[config.mk]
export PLATFORM = asap7
export DESIGN_NAME = fft_butterfly_flat
export DESIGN_NICKNAME = d
export VERILOG_FILES = /design/src/rtl/fft_butterfly_if.sv /design/src/rtl/fft_butterfly.sv /design/src/flat_wrapper.sv
export SDC_FILE = /design/constraint.sdc
export NUM_CORES = 1
export LEC_CHECK = 0
export ABC_CLOCK_PERIOD_IN_PS = 1515
export BUFFER_PORTS_ARGS = -buffer_cell BUFx3_ASAP7_75t_R
export CAP_MARGIN = 10
export CORE_UTILIZATION = 35
export CORNER = WC
export DETAILED_ROUTE_END_ITERATION = 8
export PLACE_DENSITY = 0.55
export SLEW_MARGIN = 0
export SYNTH_ARGS = -nofsm -noshare
export SYNTH_HDL_FRONTEND = slang
export SYNTH_SLANG_ARGS = --single-unit
[constraint.sdc]
# times in ps, capacitances in fF
create_clock -name clk -period 1515 [get_ports clk]
set_input_delay 75.75 -clock clk [delete_from_list [all_inputs] [get_ports clk]]
set_output_delay 75.75 -clock clk [all_outputs]
set_load 2 [all_outputs]
[src/rtl/fft_butterfly_if.sv]
// fft_butterfly_if: operand/result bundle between the memory/AGU side and the butterfly
interface fft_butterfly_if #(
  parameter int DATA_WIDTH = 8,
  parameter int ADDR_WIDTH = 3
);
  logic                         en;
  logic                         in_valid;
  logic signed [DATA_WIDTH-1:0] A_real_in;
  logic signed [DATA_WIDTH-1:0] A_imag_in;
  logic signed [DATA_WIDTH-1:0] B_real_in;
  logic signed [DATA_WIDTH-1:0] B_imag_in;
  logic        [ADDR_WIDTH-1:0] addr_Twiddle;
  logic                         out_valid;
  logic signed [DATA_WIDTH-1:0] A_real_out;
  logic signed [DATA_WIDTH-1:0] A_imag_out;
  logic signed [DATA_WIDTH-1:0] B_real_out;
  logic signed [DATA_WIDTH-1:0] B_imag_out;
  modport master (
    output en, in_valid, A_real_in, A_imag_in, B_real_in, B_imag_in, addr_Twiddle,
    input  out_valid, A_real_out, A_imag_out, B_real_out, B_imag_out
  );
  modport slave (
    input  en, in_valid, A_real_in, A_imag_in, B_real_in, B_imag_in, addr_Twiddle,
    output out_valid, A_real_out, A_imag_out, B_real_out, B_imag_out
  );
endinterface

[src/rtl/fft_butterfly.sv]
// fft_butterfly: 4-stage pipelined radix-2 DIT butterfly, A' = (A + W*B) >> SCALE, B' = (A - W*B) >> SCALE
module fft_butterfly #(
  parameter int DATA_WIDTH = 8,
  parameter int ADDR_WIDTH = 3,
  parameter int TW_WIDTH   = 8,
  parameter int SCALE      = 1
) (
  input logic            clk,
  input logic            clr,
  fft_butterfly_if.slave bus
);
  localparam int  DW  = DATA_WIDTH;
  localparam int  TW  = TW_WIDTH;
  localparam int  N   = 1 << ADDR_WIDTH;
  localparam int  H   = N / 2;
  localparam int  PW  = 2 * ((DW > TW) ? DW : TW);
  localparam real PI  = 3.141592653589793;
  localparam real ONE = real'(1 << (TW - 2));
  localparam logic signed [PW:0] RND = (PW + 1)'(1) << (TW - 3);

  function automatic int rnd(input real x);
    return (x >= 0.0) ? $rtoi(x + 0.5) : -$rtoi(0.5 - x);
  endfunction

  function automatic logic signed [PW-1:0] dx(input logic signed [DW-1:0] x);
    return $signed({{(PW - DW){x[DW-1]}}, x});
  endfunction

  function automatic logic signed [PW-1:0] tx(input logic signed [TW-1:0] x);
    return $signed({{(PW - TW){x[TW-1]}}, x});
  endfunction

  function automatic logic signed [PW:0] px(input logic signed [PW-1:0] x);
    return $signed({x[PW-1], x});
  endfunction

  function automatic logic signed [DW+1:0] ax(input logic signed [DW-1:0] x);
    return $signed({{2{x[DW-1]}}, x});
  endfunction

  function automatic logic signed [DW+1:0] wx(input logic signed [DW:0] x);
    return $signed({x[DW], x});
  endfunction

  logic signed [TW-1:0] rom_re [H];
  logic signed [TW-1:0] rom_im [H];

  for (genvar k = 0; k < H; k++) begin : g_rom
    localparam logic signed [TW-1:0] WR = TW'(rnd(ONE * $cos(2.0 * PI * k / N)));
    localparam logic signed [TW-1:0] WI = TW'(-rnd(ONE * $sin(2.0 * PI * k / N)));
    assign rom_re[k] = WR;
    assign rom_im[k] = WI;
  end

  logic                 v1_q, v1_d, v2_q, v2_d, v3_q, v3_d, v4_q, v4_d;
  logic signed [DW-1:0] ar1_q, ar1_d, ai1_q, ai1_d, br1_q, br1_d, bi1_q, bi1_d;
  logic signed [TW-1:0] wr1_q, wr1_d, wi1_q, wi1_d;
  logic signed [DW-1:0] ar2_q, ar2_d, ai2_q, ai2_d;
  logic signed [PW-1:0] mrr_q, mrr_d, mii_q, mii_d, mri_q, mri_d, mir_q, mir_d;
  logic signed [DW-1:0] ar3_q, ar3_d, ai3_q, ai3_d;
  logic signed [DW:0]   pr3_q, pr3_d, pi3_q, pi3_d;
  logic signed [DW-1:0] oar_q, oar_d, oai_q, oai_d, obr_q, obr_d, obi_q, obi_d;

  // next-state of every stage; data moves regardless of valid so bubbles cost nothing extra
  always_comb begin
    v1_d  = bus.in_valid;
    ar1_d = bus.A_real_in;
    ai1_d = bus.A_imag_in;
    br1_d = bus.B_real_in;
    bi1_d = bus.B_imag_in;
    wr1_d = rom_re[bus.addr_Twiddle[ADDR_WIDTH-2:0]];
    wi1_d = rom_im[bus.addr_Twiddle[ADDR_WIDTH-2:0]];
    v2_d  = v1_q;
    ar2_d = ar1_q;
    ai2_d = ai1_q;
    mrr_d = dx(br1_q) * tx(wr1_q);
    mii_d = dx(bi1_q) * tx(wi1_q);
    mri_d = dx(br1_q) * tx(wi1_q);
    mir_d = dx(bi1_q) * tx(wr1_q);
    v3_d  = v2_q;
    ar3_d = ar2_q;
    ai3_d = ai2_q;
    pr3_d = (DW + 1)'((px(mrr_q) - px(mii_q) + RND) >>> (TW - 2));
    pi3_d = (DW + 1)'((px(mri_q) + px(mir_q) + RND) >>> (TW - 2));
    v4_d  = v3_q;
    oar_d = DW'((ax(ar3_q) + wx(pr3_q)) >>> SCALE);
    oai_d = DW'((ax(ai3_q) + wx(pi3_q)) >>> SCALE);
    obr_d = DW'((ax(ar3_q) - wx(pr3_q)) >>> SCALE);
    obi_d = DW'((ax(ai3_q) - wx(pi3_q)) >>> SCALE);
  end

  // clr flushes the whole pipe; otherwise every stage advances together only when en is high
  always_ff @(posedge clk) begin
    if (clr) begin
      {v1_q, v2_q, v3_q, v4_q} <= '0;
      {ar1_q, ai1_q, br1_q, bi1_q, wr1_q, wi1_q} <= '0;
      {ar2_q, ai2_q, mrr_q, mii_q, mri_q, mir_q} <= '0;
      {ar3_q, ai3_q, pr3_q, pi3_q} <= '0;
      {oar_q, oai_q, obr_q, obi_q} <= '0;
    end else if (bus.en) begin
      v1_q  <= v1_d;
      ar1_q <= ar1_d;
      ai1_q <= ai1_d;
      br1_q <= br1_d;
      bi1_q <= bi1_d;
      wr1_q <= wr1_d;
      wi1_q <= wi1_d;
      v2_q  <= v2_d;
      ar2_q <= ar2_d;
      ai2_q <= ai2_d;
      mrr_q <= mrr_d;
      mii_q <= mii_d;
      mri_q <= mri_d;
      mir_q <= mir_d;
      v3_q  <= v3_d;
      ar3_q <= ar3_d;
      ai3_q <= ai3_d;
      pr3_q <= pr3_d;
      pi3_q <= pi3_d;
      v4_q  <= v4_d;
      oar_q <= oar_d;
      oai_q <= oai_d;
      obr_q <= obr_d;
      obi_q <= obi_d;
    end
  end

  assign bus.out_valid  = v4_q;
  assign bus.A_real_out = oar_q;
  assign bus.A_imag_out = oai_q;
  assign bus.B_real_out = obr_q;
  assign bus.B_imag_out = obi_q;
endmodule

[src/flat_wrapper.sv]
// flat-port wrapper written by rule: the top's interface ports become plain ports
module fft_butterfly_flat 
#(
  parameter int DATA_WIDTH = 8,
  parameter int ADDR_WIDTH = 3,
  parameter int TW_WIDTH   = 8,
  parameter int SCALE      = 1
)
  (clk, clr, bus_en, bus_in_valid, bus_A_real_in, bus_A_imag_in, bus_B_real_in, bus_B_imag_in, bus_addr_Twiddle, bus_out_valid, bus_A_real_out, bus_A_imag_out, bus_B_real_out, bus_B_imag_out);
  fft_butterfly_if #(.DATA_WIDTH(DATA_WIDTH), .ADDR_WIDTH(ADDR_WIDTH)) bus_i ();
  input logic clk;
  input logic clr;
  input wire logic [$bits(bus_i.en)-1:0] bus_en;
  input wire logic [$bits(bus_i.in_valid)-1:0] bus_in_valid;
  input wire logic [$bits(bus_i.A_real_in)-1:0] bus_A_real_in;
  input wire logic [$bits(bus_i.A_imag_in)-1:0] bus_A_imag_in;
  input wire logic [$bits(bus_i.B_real_in)-1:0] bus_B_real_in;
  input wire logic [$bits(bus_i.B_imag_in)-1:0] bus_B_imag_in;
  input wire logic [$bits(bus_i.addr_Twiddle)-1:0] bus_addr_Twiddle;
  output wire logic [$bits(bus_i.out_valid)-1:0] bus_out_valid;
  output wire logic [$bits(bus_i.A_real_out)-1:0] bus_A_real_out;
  output wire logic [$bits(bus_i.A_imag_out)-1:0] bus_A_imag_out;
  output wire logic [$bits(bus_i.B_real_out)-1:0] bus_B_real_out;
  output wire logic [$bits(bus_i.B_imag_out)-1:0] bus_B_imag_out;
  assign bus_i.en = bus_en;
  assign bus_i.in_valid = bus_in_valid;
  assign bus_i.A_real_in = bus_A_real_in;
  assign bus_i.A_imag_in = bus_A_imag_in;
  assign bus_i.B_real_in = bus_B_real_in;
  assign bus_i.B_imag_in = bus_B_imag_in;
  assign bus_i.addr_Twiddle = bus_addr_Twiddle;
  assign bus_out_valid = bus_i.out_valid;
  assign bus_A_real_out = bus_i.A_real_out;
  assign bus_A_imag_out = bus_i.A_imag_out;
  assign bus_B_real_out = bus_i.B_real_out;
  assign bus_B_imag_out = bus_i.B_imag_out;
  fft_butterfly #(.DATA_WIDTH(DATA_WIDTH), .ADDR_WIDTH(ADDR_WIDTH), .TW_WIDTH(TW_WIDTH), .SCALE(SCALE)) u_core (.clk(clk), .clr(clr), .bus(bus_i));
endmodule
==> reports/results.tsv <==
stage	metric	value	unit
floorplanning	# IOs	72	
route	1st-pass router iterations	4	
route	Final ANT Viol Nets	0	
synthesis	Commonest cells post-synth	292 x INVx1, 255 x BUFx2, 191 x NAND2x1	
synthesis	largest family of logic cells by synthesized area	simple AND/OR/NAND/NOR gates	
critical_path	CP most frequent cell	MAJx2	
power_and_ir_drop	Lkg Pwr	2890	nW
floorplanning	CORE AREA	679	µm²
floorplanning	Initial Utilization	35.4	%
synthesis	post-synthesis sequential area ratio	21.9	%
sta	Tightest Pin Transition	273	ps
critical_path	CP Data Arrival Time	1356	ps
sta	setup ws final	262	ps
floorplanning	row count	96	
critical_path	Crit. End Element	flip-flop	
synthesis	top_reg_cell synth	DFFHQNx1	
sta	final max-slew violation count	0	
critical_path	CP max FO	25	
clock_network	maximum clock insertion buffer count	2	
floorplanning	Total Die Area	796	µm²
finish	fin nets	2029	
clock_network	H-Tree Depth	4	
synthesis	Synth Instances	2010	
clock_network	Root Buffer Master	BUFx8	
grt	global-route wire length before repair	7.25	mm
synthesis	Async SR Flop Fraction	0	%
synthesis	top post-synthesis cells by area	DFFHQNx1 22%, FAx1 11%, XNOR2x2 9.4%, OA211x2 8.3%, BUFx2 7.7%	
critical_path	r2r setup slk	262	ps
synthesis	area share of and/or/nand/nor cells after synthesis	19.6	%
synthesis	XOR/XNOR Fraction of Synth Area	15.0	%
sta	fmax	798	MHz
place	dpl ws	277	ps
grt	Total GRT Usage	7.04	%
critical_path	critical path class	flip-flop to flip-flop	
synthesis	#FFs+latches synth	181	
finish	Layout fillers	3318	
grt	pin count of the biggest net entering global routing	93	
route	DRC	0	
sta	Final Hold Viols	0	
clock_network	Clock Latency Late Sink	117	ps
clock_network	hold_buf cts	1	
sta	Sum Neg Setup Slack	0	ps
critical_path	slowest cell delay on critical path	177	ps
clock_network	CTS Buf Count	17	
run	Max-Cap Viols	0	
synthesis	synthesized net count	2177	
status	status	complete, no violations	
place	hpwl dp	3.58	mm
finish	n_diodes	0	
clock_network	Clock Sinks	181	
route	routed wl M4	210	µm
critical_path	CP Cell Sequence	BUFx5 > NOR2x1 > XOR2x2 > FAx1 > XOR2x2 > FAx1 > INVx1 > AND3x1 > FAx1 > INVx1 > FAx1 > MAJx2 > MAJx2 > MAJx2 > MAJx2 > MAJx2 > MAJx2 > XNOR2x2 > NAND2x1 > OA211x2	
finish	non-filler cells, final	2116	
clock_network	setup bufs post-CTS	0	
synthesis	most common cell in the netlist	INVx1	
critical_path	slowest cell on the critical path	DFFHQNx2	
power_and_ir_drop	pwr dens	1650	nW/µm²
sta	RSZ-0062 raised after global routing	no	
finish	share of layout cells above drive strength 1	40.1	%
route	routed wire length	4.58	mm
grt	number of global-route vias before repair	13800	
synthesis	Synth warnings	1	
route	wire per inst	2.16	µm
clock_network	clock slew at reported path FFs	21	ps
sta	Slew HR	14.6	%
floorplanning	Die W	28.2	µm
synthesis	Synth top area share	21.9	%
place	Placed Cells	2077	
synthesis	post-synthesis cell type count	45	
synthesis	adder-cell share of the synthesized area	14.0	%
sta	Worst Skew	10.7	ps
route	vias	14800	
synthesis	leading area contributor after synthesis	DFFHQNx1	
critical_path	CP Launch Type	flip-flop	
hold_path	worst hold path type	input pin to flip-flop	
power_and_ir_drop	Peak VDD IR	0.00110	V
sta	Final Critical Period	1253	ps
clock_network	CTS tree	done	
grt	grt total ovfl	0	
synthesis	syn_area_per_cell	0.120	µm²
finish	synthesis-to-finish area growth	2.05	%
route	DR vias/cell	6.97	
place	port bufs	70	
sta	final worst path period share	82.7	%
synthesis	fraction of the mapped netlist area in compound gates	15.8	%
clock_network	Resized Gates After CTS	0	
sta	Final Setup Violations	0	
critical_path	required time of the critical path	1618	ps
route	M3 wire length	2.30	mm
place	routability-driven placement congestion ratio	0.559	
route	wl on M2	2.00	mm
synthesis	Syn Std Cell Area	241	µm²
route	initial drt markers	495	
floorplanning	die height	28.2	µm
kinds of logic (layout without fill, tap and decap cells):
logic type	Yosys count	in the layout
AO/OA/AOI/OAI	330	330
XOR/XNOR	224	224
adder cells (fa/ha/maj)	185	185
AND/OR/NAND/NOR	526	526
flip-flops	181	181
buffers and inverters	564	429
sequential cells by signal, indices dropped and copies added, names as in the netlist, 9 cells and up:
register,flops
u_core.mir_q,15
u_core.mri_q,15
u_core.pr3_q,9
u_core.mii_q,14
u_core.pi3_q,9
u_core.mrr_q,14
cell usage in the layout (no fill, tap or decap), drive strengths merged, types with 4 or more instances in the layout:
cell / n
OR3: 47
NOR3: 5
CKINVDC: 6
AO21: 51
OAI22: 7
AO221: 6
BUF: 125
OR4: 13
DFFHQN: 181
OR2: 47
AOI21: 19
XOR2: 77
AND4: 5
FA: 128
AND2: 67
XNOR2: 147
OA21: 35
OA211: 171
AND3: 32
OAI21: 18
OA22: 4
NOR2: 111
NAND2: 191
INV: 298
MAJ: 57
metrics by stage:
stage / area [µm²] / power (mW) / util, % / hold slack (ps)
4_1_cts: 245 / 0.408 / 36.1 / 0.0806
2_1_floorplan: 241 / 0.268 / - / 89.3
6_report: 246 / 0.405 / 36.2 / 7.21
3_5_place_dp: 236 / 0.279 / 34.8 / 98.1
5_1_grt: 246 / 0.419 / 36.2 / 0.303
3_3_place_gp: 236 / 0.278 / 34.8 / 96.0
critical path, delay by kind of cell, from the launching register on:
kind	cells	cell delay (ps)
AO/OA/AOI/OAI	1	62
XOR/XNOR	3	185
adder cells (fa/ha/maj)	10	538
buffers and inverters	3	159
flip-flops	1	177
AND/OR/NAND/NOR	3	113
worst paths after layout:
path                                  startpoint               end  cells after the start
worst max register to register   u_core.wr1_q[0]  u_core.mir_q[13]                     20
worst min register to register   u_core.pi3_q[6]   u_core.pi3_q[6]                      2
worst min-delay path            bus_B_imag_in[7]   u_core.bi1_q[7]                      2
worst max-delay path             u_core.wr1_q[0]  u_core.mir_q[13]                     20
power by group:
part | internal (mW) | total, mW | switching [mW] | leakage (nW)
Combinational | 0.0706 | 0.139 | 0.0659 | 2210
Clock | 0.0793 | 0.131 | 0.0514 | 167
Sequential | 0.125 | 0.136 | 0.0103 | 507
metal layers:
metal / vias to the layer above / share of wire, % / global-route usage (%)
M1: 5665 / - / -
M2: 8516 / 44 / 17.7
M3: 502 / 50 / 14.2
M4: 71 / 4.6 / 0.985
M5: 2 / 1.4 / 1.22
M6: 2 / 0 / 0
M7: - / 0.022 / 0
layout make-up:
cell class                      instances  area, µm²  share of cell area (%)
Sequential cell                       181       52.8                    21.5
Inverter                              295       13.0                    5.31
Timing Repair Buffer                  102       8.81                    3.59
Tap cell                              241       7.03                    2.86
Clock buffer                           23       6.82                    2.78
Multi-Input combinational cell       1265        155                    63.0
Clock inverter                          9       2.30                   0.938
Power figures use the tool's default switching activity.
